==> src/rtl/riscv_fetch_queue.sv <==
`default_nettype none
// ============================================================================
//  Module   : riscv_fetch_queue
//  Brief    : Instruction fetch unit feeding decode through a small FIFO with
//             credit-based read issue, redirect flush and end-of-program halt.
//  Revision : 1.0 - initial release
// ============================================================================
module riscv_fetch_queue #(
    parameter int unsigned DEPTH    = 4,
    parameter logic [31:0] EOF_WORD = 32'hFFFF_FFFF
) (
    input  logic        CLOCK_50,
    input  logic        rst,
    output logic        imem_rd_en,
    output logic [31:0] imem_index,
    input  logic [31:0] imem_data,
    input  logic        redirect,
    input  logic [31:0] redirect_pc,
    output logic        out_valid,
    input  logic        out_ready,
    output logic [31:0] out_instr,
    output logic [31:0] out_pc,
    output logic        halted,
    output logic [31:0] fetch_count
);

    localparam int unsigned       c_AW       = $clog2(DEPTH);
    localparam logic [c_AW:0]     c_CNT_ONE  = 1;
    localparam logic [c_AW+1:0]   c_DEPTH_W  = (c_AW+2)'(DEPTH);

    typedef enum logic [0:0] {
        S_RUN  = 1'b0,
        S_HALT = 1'b1
    } state_t;

    state_t          state_q, state_d;
    logic [31:0]     fetch_pc_q, fetch_pc_d;
    logic [31:0]     infl_pc_q;
    logic            infl_q;
    logic            kill_q;
    logic [c_AW-1:0] wr_ptr_q, rd_ptr_q;
    logic [c_AW:0]   count_q, count_d;
    logic [31:0]     fetch_count_q;
    logic [31:0]     ent_instr_q [DEPTH];
    logic [31:0]     ent_pc_q    [DEPTH];

    logic            w_push;
    logic            w_pop;
    logic            w_eof_ret;
    logic            w_credit;
    logic [c_AW+1:0] w_occ;
    logic [1:0]      w_unused_pc_lsb;

    assign w_unused_pc_lsb = redirect_pc[1:0];

    // A returning word is dropped if its read was killed or a flush lands this cycle.
    assign w_push    = infl_q & ~kill_q & ~redirect;
    assign w_eof_ret = w_push & (imem_data == EOF_WORD);
    assign w_occ     = {1'b0, count_q} + {{(c_AW+1){1'b0}}, infl_q};
    assign w_credit  = (w_occ < c_DEPTH_W);

    // Stopping on the EOF return itself keeps any read past the marker from issuing.
    assign imem_rd_en  = ~rst & (state_q == S_RUN) & ~redirect & ~w_eof_ret & w_credit;
    assign imem_index  = {2'b00, fetch_pc_q[31:2]};
    assign out_valid   = ~rst & (count_q != '0);
    assign w_pop       = out_valid & out_ready;
    assign out_instr   = out_valid ? ent_instr_q[rd_ptr_q] : 32'h0000_0000;
    assign out_pc      = out_valid ? ent_pc_q[rd_ptr_q]    : 32'h0000_0000;
    assign halted      = ~rst & (state_q == S_HALT);
    assign fetch_count = fetch_count_q;

    always_comb begin
        state_d = state_q;
        if (redirect) begin
            state_d = S_RUN;
        end else if (w_eof_ret) begin
            state_d = S_HALT;
        end
    end

    always_comb begin
        fetch_pc_d = fetch_pc_q;
        if (redirect) begin
            fetch_pc_d = {redirect_pc[31:2], 2'b00};
        end else if (imem_rd_en) begin
            fetch_pc_d = fetch_pc_q + 32'd4;
        end
    end

    always_comb begin
        count_d = count_q;
        if (redirect) begin
            count_d = '0;
        end else if (w_push && !w_pop) begin
            count_d = count_q + c_CNT_ONE;
        end else if (!w_push && w_pop) begin
            count_d = count_q - c_CNT_ONE;
        end
    end

    always_ff @(posedge CLOCK_50) begin
        if (rst) begin
            state_q       <= S_RUN;
            fetch_pc_q    <= 32'h0000_0000;
            infl_pc_q     <= 32'h0000_0000;
            infl_q        <= 1'b0;
            kill_q        <= 1'b0;
            wr_ptr_q      <= '0;
            rd_ptr_q      <= '0;
            count_q       <= '0;
            fetch_count_q <= 32'h0000_0000;
        end else begin
            state_q    <= state_d;
            fetch_pc_q <= fetch_pc_d;
            count_q    <= count_d;
            infl_q     <= imem_rd_en;
            kill_q     <= redirect & imem_rd_en;
            if (imem_rd_en) begin
                infl_pc_q <= fetch_pc_q;
            end
            if (w_push) begin
                fetch_count_q <= fetch_count_q + 32'd1;
            end
            if (redirect) begin
                wr_ptr_q <= '0;
                rd_ptr_q <= '0;
            end else begin
                if (w_push) begin
                    wr_ptr_q <= wr_ptr_q + 1'b1;
                end
                if (w_pop) begin
                    rd_ptr_q <= rd_ptr_q + 1'b1;
                end
            end
        end
    end

    // Entry storage carries no reset; occupancy alone decides validity.
    always_ff @(posedge CLOCK_50) begin
        if (w_push) begin
            ent_instr_q[wr_ptr_q] <= imem_data;
            ent_pc_q[wr_ptr_q]    <= infl_pc_q;
        end
    end

endmodule
`default_nettype wire

==> config.mk <==
export PLATFORM = ihp-sg13g2
export DESIGN_NAME = riscv_fetch_queue
export DESIGN_NICKNAME = d
export VERILOG_FILES = /design/src/rtl/riscv_fetch_queue.sv
export SDC_FILE = /design/constraint.sdc
export NUM_CORES = 1
export LEC_CHECK = 0
export ABC_AREA = 1
export BUFFER_PORTS_ARGS = -buffer_cell sg13g2_buf_2
export CORE_MARGIN = 18
export CORE_UTILIZATION = 53
export CTS_CLUSTER_DIAMETER = 80
export CTS_CLUSTER_SIZE = 6
export DETAILED_ROUTE_END_ITERATION = 8
export GPL_ROUTABILITY_DRIVEN = 0
export GPL_TIMING_DRIVEN = 0
export PLACE_DENSITY = 0.79
export RECOVER_POWER = 100
export SLEW_MARGIN = 10
export SYNTH_ARGS = -nofsm -noshare
export SYNTH_HDL_FRONTEND = slang
export SYNTH_SLANG_ARGS = --single-unit
==> constraint.sdc <==
create_clock -name CLOCK_50 -period 2.35 [get_ports CLOCK_50]
set_clock_uncertainty 0.1 [all_clocks]
set_input_delay 0.3525 -clock CLOCK_50 [delete_from_list [all_inputs] [get_ports CLOCK_50]]
set_output_delay 0.3525 -clock CLOCK_50 [all_outputs]
set_load 0.01 [all_outputs]
* Yosys cells after proc, flatten, opt, wreduce, memory -nomap -nowiden *
Memories as Yosys holds them, arrays and structs flattened. A register that Yosys moved wholly into a read port is not among the register bits.
Index checks and enable logic that the tools add are counted.

cells by class
  add/sub/neg operators = 7
  $lt $le $gt $ge = 1
  equality and inequality tests = 1
  muxes and demuxes = 12
  bitwise operators = 16
  reductions and logical operators = 8

operators by type and width
  operator               number
  $mux 32                4
  $add 32x1->32 const B  1
  $add 32x3->32 const B  1
  $eq 32x32->1 const B   1
  $and 1x1->1            11
  $mux 2                 4
  $mux 3                 2
  $not 1->1              5
  $add 2x1->2 const B    2
  $add 3x1->4            1
  $lt 4x3->1 const B     1
  $reduce_bool 2->1      2
  $add 3x1->3 const B    1
  $reduce_bool 3->1      1
  $sub 3x1->3 const B    1
  $logic_and 1x1->1      2
  $logic_not 1->1        2
  $mux 1                 2
  $reduce_or 2->1        1

storage, ports and cells
  bits in registers = 106
  memory bits (writable) = 256
  input port bits = 68
  memories kept = 2

memory list
  name         words  width  rd ports  clocked after Yosys merged registers in  write ports  line  source
  ent_instr_q  4      32     1         1                                        1            44    logic [31:0] ent_instr_q [DEPTH];
  ent_pc_q     4      32     1         1                                        1            45    logic [31:0] ent_pc_q [DEPTH];

* Logic depth before layout (Yosys ltp) *
Gate-level depths: netlist (run 1).

  depth after elaboration = 9
  mapped depth = 23
  gate-level depth less buffers = 23

* Least setup slack after synthesis (run 1) *
OpenSTA, ideal clock, no wires.

  kind = input port to flip-flop
  start point = input redirect
  end point = register fetch_count_q[28], in the netlist fetch_count[28]
  library setup time = 0.121 ns
  data arrival time = 2.219 ns
  setup slack = -0.090 ns
  stages on the path = 22
  path buffers = 1
  cell sequence = buf_8 nor2_2 nand2_2 nor2_2 nand2_2 nor2_2 nand3_1 nor2_2 nand3_1 nor2b_2 nand2_2 nor2b_2 nand4_1 nor2b_2 nand2_2 nor2b_2 nand3_1 nor3_2 inv_2 nor2_2 a21oi_1 nor2_1

RTL lines
  what                  line  source
  from (decl)           17    input logic redirect,
  to (signal assigned)  122   fetch_count_q <= fetch_count_q + 32'd1;
  to (decl)             43    logic [31:0] fetch_count_q;

* Worst setup path in the final report (run 1) *
  start point = register fetch_count_q[1], in the netlist fetch_count[1]
  end point = register fetch_count_q[1], in the netlist fetch_count[1]

on the way
  cells in the longest elaborated chain, start to end = 1

ends and longest elaborated chain
  what           line
  $add 32x1->32  122

Every way passes these cells.
A chain may end at the register's enable or synchronous reset.

==> qor.txt, run 1 <==
Final net count: 2,903
Number of distinct library cells after synthesis: 26
Crit path max fanout: 3
Tot Pwr: 0.0164 W
N_taps: 0
CP arrival: 2740 ps
Slew @ Worst Pin: 361 ps
Max incr delay on CP: 190 ps
Number of max-cap violations: 0
Failing checks: fanout limit, setup timing
R2R Path Start: fetch_count[1]
1st-iter DRT viols: 1,233
Critical Path RT: 2510 ps
Slew Viols, Final: 0
CTS sink cnt: 351
Ports: 199
Global-route wire length before repair: 118,000 um
Normalized max-slew margin: 85.6%
Hold Path Sink: fetch_pc_q[2]
Hold-fix buffer count after cts: 0
Leading area contributor after synthesis: dfrbpq_1
Mapped cell area: 0.0301 mm2
Final period utilization: 110%
Ys Warns: 1
Achievable frequency: 388 MHz
RR Endpoint: fetch_count[1]
Share of cells above drive strength 1: 13.9%
Die outline height: 274 um
Initial Util: 54.0%
Critical path endpoint category: flop
Flops & latches, synth: 351
Port bufs: 190
Worst-case clock buffer depth: 3
Post-synth top area share: 57.1%
Min-delay worst type: in -> reg
DRC: 0
Setup TNS Final: -1820 ps
HPWL after detailed placement: 55,800 um
Worst-skew pair later-pin latency: 390 ps
Power per Cell Area: 404 mW/mm2
Vias in the first global route: 16.3k
Worst reg2reg path depth: 31
Syn avg cell area: 15.7 um2
DR vias: 16.7k
GRT overflow: 0
Htree depth: 4
Status: finished, violations left
Max-fanout violation count: 1
Max VDD drop: 9570 uV
Root Driver: buf_8
Total core area: 0.0558 mm2
R2R setup slack: -220 ps
Die Wd: 274 um
Initial antenna violation count: 0
Fillers: 2,412
Final hold vios: 0
Core Util, Final: 72.9%
WL final: 79,000 um
Worst-path clk slew: 20 ps
Leading cell type in the layout, fill and taps excluded: buf_1
Vias per Instance: 5.88
Crit start category: flop
Area grow syn2layout: 35.1%
Hold depth: 3
First-pass iteration count of the detailed router: 4
Final setup violation count: 14
DR WL/cell: 27.8 um
Largest net degree at the start of global routing: 17
Critical path class: reg -> reg
Hold Startpoint: redirect_pc[2]
Slowest CP cell: dfrbpq_2
Post-Syn Instances: 1,922
RSZ-0062 raised after global routing: true
Total die area: 0.0753 mm2
# rows: 62
Most used cell along the critical path: buf_1
Setup slack after layout: -225 ps
Num CTS Buffers: 76
P_leak: 1240 nW
CTS tree: built
Leading cell types in the layout, fill and taps excluded: buf_1, tiehi, o21ai_1
Final ANT Viol Nets: 0
Sequential area share after synthesis: 57.1%
Synth top area cells: dfrbpq_1, o21ai_1, nand2_1
Post-Place Worst Slack: -636 ps
Final min period: 2570 ps
Tot GR Track Use: 13.3%
Antenna fix cells: 0
[synthesized netlist by cell type (all sizes together)]
cell type  number
nor3           49
a22oi          30
nand3          90
dfrbpq        351
nor4            3
nand2b        135
buf           137
nand2         297
tielo           1
xor2            2
nor2b          11
inv           188
nor2           57
a21oi         196
nand4          24
or2             1
tiehi           1
xnor2           2
and2            2
o21ai         345
[worst max path at each step]
stage | from | endpoint | slack (ps) | cells past startpoint
after CTS | infl_q | fetch_count[7] | -50 | 33
final | fetch_count[1] | fetch_count[1] | -220 | 31
after floorplan | redirect | fetch_count[28] | -90 | 22
after global placement | redirect | fetch_count[27] | -420 | 23
after detailed placement | redirect | fetch_pc_q[7] | -640 | 16
after global routing | fetch_count[1] | fetch_count[1] | -340 | 31
[registers in the layout, summed over array words and instances (netlist names), named ones only]
register	flops
rd_ptr_q	2
ent_instr_q	128
fetch_count	32
ent_pc_q	120
infl_pc_q	30
fetch_pc_q	30
wr_ptr_q	2
state_q	1
count_q	3
infl_q	1
[worst max-delay path, delay by kind of cell, from the launching register on]
| family | cells | cell delay, ps |
|---|---|---|
| DFF | 1 | 190 |
| AOI/OAI and AO/OA | 1 | 80 |
| buffers and inverters | 29 | 1990 |
| and+or+nand+nor | 1 | 80 |
[metal layers]
metal   vias to the layer above  part of all wire (%)  GRT usage [%]  wire [um]
Metal2                     7696                    50           33.7      39700
Metal5                        -                 0.068              0         54
Metal1                     8147                     -              -          -
Metal4                       14                   8.8           1.76       6920
Metal3                      842                    41           19.3      32300
[logic make-up after synthesis]
family,after synthesis,synth area share [%]
AO/OA/AOI/OAI,571,17.4
XOR/XNOR,4,0.193
buffers and inverters,325,6.76
flip-flops,351,57.1
other,2,0.0482
AND/OR/NAND/NOR,669,18.5
[report_power, final]
part	internal [W]	switching (W)	total, W
clock network	0.00499	0.00211	0.00710
registers	0.00848	0.000104	0.00859
logic	0.000280	0.000452	0.000732
total	0.0138	0.00266	0.0164
[cell type report]
| cell class | instances | area [um2] | share of cell area (%) |
|---|---|---|---|
| plain buffers | 135 | 1040 | 2.56 |
| clock buffers | 82 | 3680 | 9.04 |
| inverters | 188 | 1050 | 2.58 |
| multi-input cells | 1244 | 11100 | 27.2 |
| flip-flops and latches | 351 | 17200 | 42.3 |
| tie cells | 355 | 2580 | 6.33 |
| repair buffers | 484 | 4060 | 9.97 |
[metrics by stage]
| step | area (um2) | cells | hold WS (ps) |
|---|---|---|---|
| after floorplan | 32700 | 2275 | 166 |
| after global placement | 34400 | 2465 | 175 |
| after detailed placement | 35300 | 2588 | 179 |
| after CTS | 40300 | 2812 | 73.5 |
| after global routing | 40700 | 2839 | 68.6 |
| final | 40700 | 2839 | 105 |
[repair_timing]
| action | 4_1_cts | 5_1_grt |
|---|---|---|
| endpoints found under the setup margin | 106 | 94 |
| pin swaps | 22 | 39 |
| setup buffers | 146 | 73 |
| endpoints found under the hold margin | 0 | 0 |
| gates resized for setup | 59 | 53 |
(Power assumes the default switching activity.)
==> inputs of run 2 (changes only) <==
Settings changed: PLACE_DENSITY 0.79 to default, PLACE_DENSITY_LB_ADDON from default to 0.12.
==> run 2 against run 1 <==
  * Wire length shrank 2.8%
  * The flow still finishes with violations (fanout limit, setup timing)
  * Die area is the same
  * Clock power is essentially flat
  * Register-to-register slack is essentially flat
  * Utilization about the same
  * Worst hold slack got worse by 24 ps
  * Critical path type unchanged
  * Global-route usage shrank 0.30 points
  * Power is essentially flat
  * Critical path depth shrank 8
  * Setup slack got worse by 9.7 ps
  * Combinational power fell by 1%
  * Non-clock buffer count down 8
==> qor.txt, run 2 (synthesis gave the netlist of run 1 again) <==
Status: finished, violations left
Failing checks: fanout limit, setup timing
Critical path endpoint category: flop
Metal4 Resource Use GR: 1.09%
Vias per Instance: 5.82
Area grow syn2layout: 35.1%
Slew Viols, Final: 0
CP arrival: 2750 ps
WL final: 76,800 um
Achievable frequency: 387 MHz
1st-iter DRT viols: 1,053
Initial antenna violation count: 0
P_leak: 1230 nW
Crit path max fanout: 4
Final period utilization: 110%
HPWL after detailed placement: 54,800 um
Final net count: 2,895
Min-delay worst type: in -> reg
Area of the multi-input gates: 0.0111 mm2
Final setup violation count: 15
Slew @ Worst Pin: 337 ps
GRT overflow: 0
Worst-case clock buffer depth: 3
Vias in the first global route: 16.2k
Sequential Area: 0.0172 mm2
Die Wd: 274 um
Port bufs: 190
CTS tree: built
Largest net degree at the start of global routing: 17
Max-fanout violation count: 1
Hold Startpoint: redirect_pc[2]
Htree depth: 4
Setup TNS Final: -1670 ps
N_taps: 0
Final Cell Area: 0.0407 mm2
Total core area: 0.0558 mm2
Crit start category: flop
Hold-fix buffer count after cts: 0
CTS sink cnt: 351
First-pass iteration count of the detailed router: 5
Max reg flops: 128
Normalized max-slew margin: 86.6%
Die outline height: 274 um
Share of cells above drive strength 1: 13.8%
Total die area: 0.0753 mm2
Leading cell types in the layout, fill and taps excluded: buf_1, tiehi, o21ai_1
RSZ-0062 raised after global routing: true
Worst-skew pair later-pin latency: 390 ps
Initial Util: 54.0%
Tot GR Track Use: 13.0%
Ports: 199
Root Driver: buf_8
Metal2 usage: 32.2%
Worst-path clk slew: 20 ps
R2R Path Start: fetch_count[0]
Leading cell type in the layout, fill and taps excluded: buf_1
Register with the most flip-flops: ent_instr_q
Crit. Startpoint: fetch_count[0]
Power per Cell Area: 404 mW/mm2
Number of max-cap violations: 0
Critical path class: reg -> reg
Critical Path RT: 2510 ps
GRT Max-Usage Layer: Metal2
Setup slack after layout: -234 ps
Max VDD drop: 14,000 uV
Area after DPL: 0.0353 mm2
Global-route wire length before repair: 116,000 um
DRC: 0
Final min period: 2580 ps
Final ANT Viol Nets: 0
DR WL/cell: 27.1 um
DR vias: 16.5k
Fillers: 2,475
Final hold vios: 0
Antenna fix cells: 0
# rows: 62
Metal3 global-route usage: 20.0%
Num CTS Buffers: 76
[run 2: cell types whose count changed in the layout (fill, tap and decap cells not counted), moves of 3 or more]
cell / change
nor2_2: +3
a21oi_2: -5
buf_4: +4
nor2_1: -3
nor3_1: -4
buf_2: -12
nor3_2: +4
a21oi_1: +5
[run 2: routing by layer]
layer	wire length, um	vias to the layer above	part of all wire (%)
Metal1	-	8125	-
Metal2	38300	7649	50
Metal4	5230	6	6.8
Metal3	33200	690	43
Metal5	22	-	0.029
[run 2: layout make-up]
class | instances | share of cell area, %
flip-flops and latches | 351 | 42.3
tie cells | 355 | 6.33
repair buffers | 476 | 9.81
clock buffers | 82 | 9.04
multi-input cells | 1244 | 27.2
inverters | 188 | 2.61
plain buffers | 135 | 2.67
[run 2: what timing repair did]
item,4_1_cts,5_1_grt
gates cloned,0,0
setup buffers,169,43
pin swaps,19,37
resized for setup,42,101
setup endpoints to repair,107,178
[run 2: worst max-delay path: stages, from the launching register on]
cell and delay, ps:
dfrbpq_2 190, nand3_1 140, nor2_2 80, nand2_2 80
nor2_2 90, nand2_2 90, nor2_2 80, nand3_1 120
nor2_2 80, nand3_1 110, nor2b_2 80, nand2_2 70
nor2b_2 70, nand4_1 90, buf_2 110, nor2b_2 80
nand2_2 70, nor2b_2 60, nand3_1 130, nor3_2 160
inv_2 80, nor2_2 120, a21oi_1 90, nor2_1 70
[run 2: power by group]
part,internal [W],switching (W)
logic,0.000284,0.000439
clock network,0.00500,0.00213
registers,0.00848,0.000100
total,0.0138,0.00267
[run 2: metrics by stage]
stage / cells / total power, W / hold WS, ps / setup slack (ps) / util [%]
after global placement: 2465 / 0.00925 / 175 / -380 / 61.7
after CTS: 2838 / 0.0164 / 60.6 / -82.6 / 72.3
final: 2831 / 0.0164 / 81.2 / -234 / 72.9
after floorplan: 2275 / 0.00906 / 166 / -85.7 / -
after global routing: 2831 / 0.0168 / 69.2 / -403 / 72.9
after detailed placement: 2589 / 0.00929 / 179 / -633 / 63.3
[run 2: path summary, 6_finish.rpt]
path,to,depth (start not counted),slack [ps]
hold reg to reg,ent_instr_q[0][23],2,180
hold / removal,fetch_pc_q[2],3,80
setup reg to reg,fetch_count[28],23,-230
setup / recovery,fetch_count[28],23,-230
==> inputs of run 3 (changes only) <==
Settings changed: ABC_AREA 1 to 0, SETUP_SLACK_MARGIN from default to 0.02.
==> run 3 against run 2 <==
  * The flow finishes with violations (fanout limit)
  * Worst hold slack got worse by 39 ps
  * Critical path depth fell by 11
  * Die area down 0.46%
  * Register-to-register slack better by 650 ps
  * Critical endpoint is now imem_rd_en
  * Highest routed layer is now Metal4
==> qor.txt, run 3 <==
Status: finished, violations left
Failing checks: fanout limit
Leading area contributor after synthesis: dfrbpq_1
Share of cells above drive strength 1: 8.80%
Ports: 199
Final Cell Area: 0.0385 mm2
Max VDD drop: 6780 uV
Post-synth top cells: dfrbpq_1, mux2_1, buf_1
Pint: 0.0137 W
Power per Cell Area: 421 mW/mm2
Die Wd: 274 um
DRC: 0
DP Cell Count: 1,922
# rows: 62
CP arrival: 1750 ps
Flops & latches, synth: 351
Final period utilization: 93.8%
Register with the most flip-flops: ent_instr_q
Die outline height: 274 um
GRT overflow: 0
Initial Util: 53.9%
Post-synth top area share: 57.4%
Syn avg cell area: 23.0 um2
Max incr delay on CP: 250 ps
First-pass iteration count of the detailed router: 5
CP Cell Sequence: buf_2 > nand4_1 > nor4_2 > nand4_1 > buf_1 > nand2_2 > buf_8 > inv_4 > buf_16 > buf_8 > buf_8 > buf_8
Number of max-cap violations: 0
Final net count: 2,075
Fillers: 2,450
Final setup violation count: 0
Tot GR Track Use: 10.3%
Antenna fix cells: 0
Mapped cell area: 0.0300 mm2
Normalized max-slew margin: 84.3%
Critical path class: in -> out
1st-iter DRT viols: 570
Count leader, synth: dfrbpq_1
Sw Ratio: 15.3%
Max reg flops: 128
Worst-skew pair later-pin latency: 390 ps
DR WL/cell: 29.8 um
Max-fanout violation count: 1
Number of distinct library cells after synthesis: 36
Vias per Instance: 5.71
Most common flop cell mapped by yosys: dfrbpq_1
Ys Warns: 1
Critical path endpoint category: primary output
Min-delay worst type: in -> reg
Htree depth: 4
Slew Viols, Final: 0
Crit start category: input pin
Clock network fraction of total power: 43.6%
Final min period: 2200 ps
Post-Syn Instances: 1,302
Leading cell type in the layout, fill and taps excluded: tiehi
Total core area: 0.0556 mm2
RSZ-0062 raised after global routing: true
P_sw: 0.00249 W
Most used cell along the critical path: buf_8
Synth top area cells: dfrbpq_1, mux2_1, mux4_1
Vias in the first global route: 12.6k
Leading cell types in the layout, fill and taps excluded: tiehi, dfrbpq_1, buf_1
Port bufs: 190
WP buf/inv: 8
DR vias: 11.5k
Initial antenna violation count: 0
Sequential share of power: 52.4%
Root Driver: buf_8
HPWL after detailed placement: 45,100 um
DR WL Metal3: 27,300 um
Final ANT Viol Nets: 0
Num CTS Buffers: 76
Logic gate share of total power: 3.9%
Sequential area share after synthesis: 57.4%
Largest net degree at the start of global routing: 17
Non-filler instance count after layout: 2,011
CP delay by family, top: simple AND/OR/NAND/NOR gates
Final hold slack: 42.3 ps
CTS sink cnt: 351
Global-route wire length before repair: 91,400 um
Achievable frequency: 454 MHz
Total die area: 0.0749 mm2
Metal2 Wirelength: 30,900 um
Worst-path clk slew: 20 ps
CTS tree: built
Worst-case clock buffer depth: 3
Area grow syn2layout: 28.5%
Critical Path RT: 1900 ps
Final hold vios: 0
Crit path max fanout: 8
Area after DPL: 0.0348 mm2
Slowest CP cell: nor4_2
P_leak: 1340 nW
N_taps: 0
Slew @ Worst Pin: 394 ps
Metal4 wire len: 1700 um
WL final: 59,900 um
[run 3: cell types whose count changed after synthesis, moves of 20 or more]
cell	before	now
a21oi_1	196	65
and2_1	2	72
buf_1	136	101
inv_1	187	12
mux2_1	0	257
mux4_1	0	62
nand2_1	293	94
nand2b_1	135	11
nand3_1	90	20
nor3_1	42	22
o21ai_1	345	20
[run 3: worst paths after layout]
kind | end | cells past startpoint | slack (ps) | startpoint
min reg2reg | ent_pc_q[3][27] | 1 | 210 | ent_pc_q[3][27]
max | imem_rd_en | 12 | 150 | imem_data[31]
min | fetch_pc_q[27] | 3 | 40 | redirect_pc[27]
max reg2reg | fetch_count[29] | 9 | 420 | infl_q
[run 3: kinds of logic (layout without fill, tap and decap cells)]
group	count (synthesis)	after routing	synth area share (%)
buffers and inverters	126	482	3.22
other	2	355	0.0485
muxes	319	319	23.5
AOI/OAI and AO/OA	103	103	3.23
and+or+nand+nor	363	363	10.8
xor gates and xnor gates	38	38	1.84
DFF	351	351	57.4
[run 3: cell type report]
class / count / area [um2] / area share (%)
plain buffers: 112 / 867 / 2.25
inverters: 13 / 76.2 / 0.198
repair buffers: 275 / 2310 / 6.01
flip-flops and latches: 351 / 17200 / 44.7
multi-input cells: 823 / 11800 / 30.6
tie cells: 355 / 2580 / 6.69
clock buffers: 82 / 3680 / 9.55
[run 3: power by group through the flow]
stage / logic, W / registers, W / clock network [W]
finish: 0.000637 / 0.00850 / 0.00707
global route: 0.000698 / 0.00852 / 0.00735
CTS: 0.000631 / 0.00850 / 0.00712
detailed placement: 0.000611 / 0.00856 / 0
global placement: 0.000584 / 0.00855 / 0
floorplan: 0.000417 / 0.00853 / 0
[run 3: what timing repair did]
action | CTS | global route
endpoints found under the hold margin | 5 | 1
pin swaps | 3 | 3
setup buffers | 1 | 3
gates resized for setup | 25 | 11
hold buffers | 3 | 1
gates cloned | 0 | 0
setup endpoints to repair | 56 | 47
[run 3: metrics by stage]
step	TNS [ps]	power, W	setup slack (ps)	utilization, %
global route	0	0.0166	9.82	69.3
global placement	-394	0.00914	-180	61.6
floorplan	0	0.00895	667	-
finish	0	0.0162	146	69.3
detailed placement	-10870	0.00917	-501	62.6
CTS	0	0.0163	22.5	69.6
[run 3: per-layer routing]
layer / part of all wire [%] / up-vias / GRT usage [%]
Metal3: 46 / 212 / 16.9
Metal4: 2.8 / 0 / 0.244
Metal1: - / 6050 / -
Metal5: 0 / - / 0
Metal2: 52 / 5215 / 24.9
[run 3: worst min-delay path, stage by stage]
cell and delay, ps:
buf_2 60, nand2_1 40, a21oi_1 50
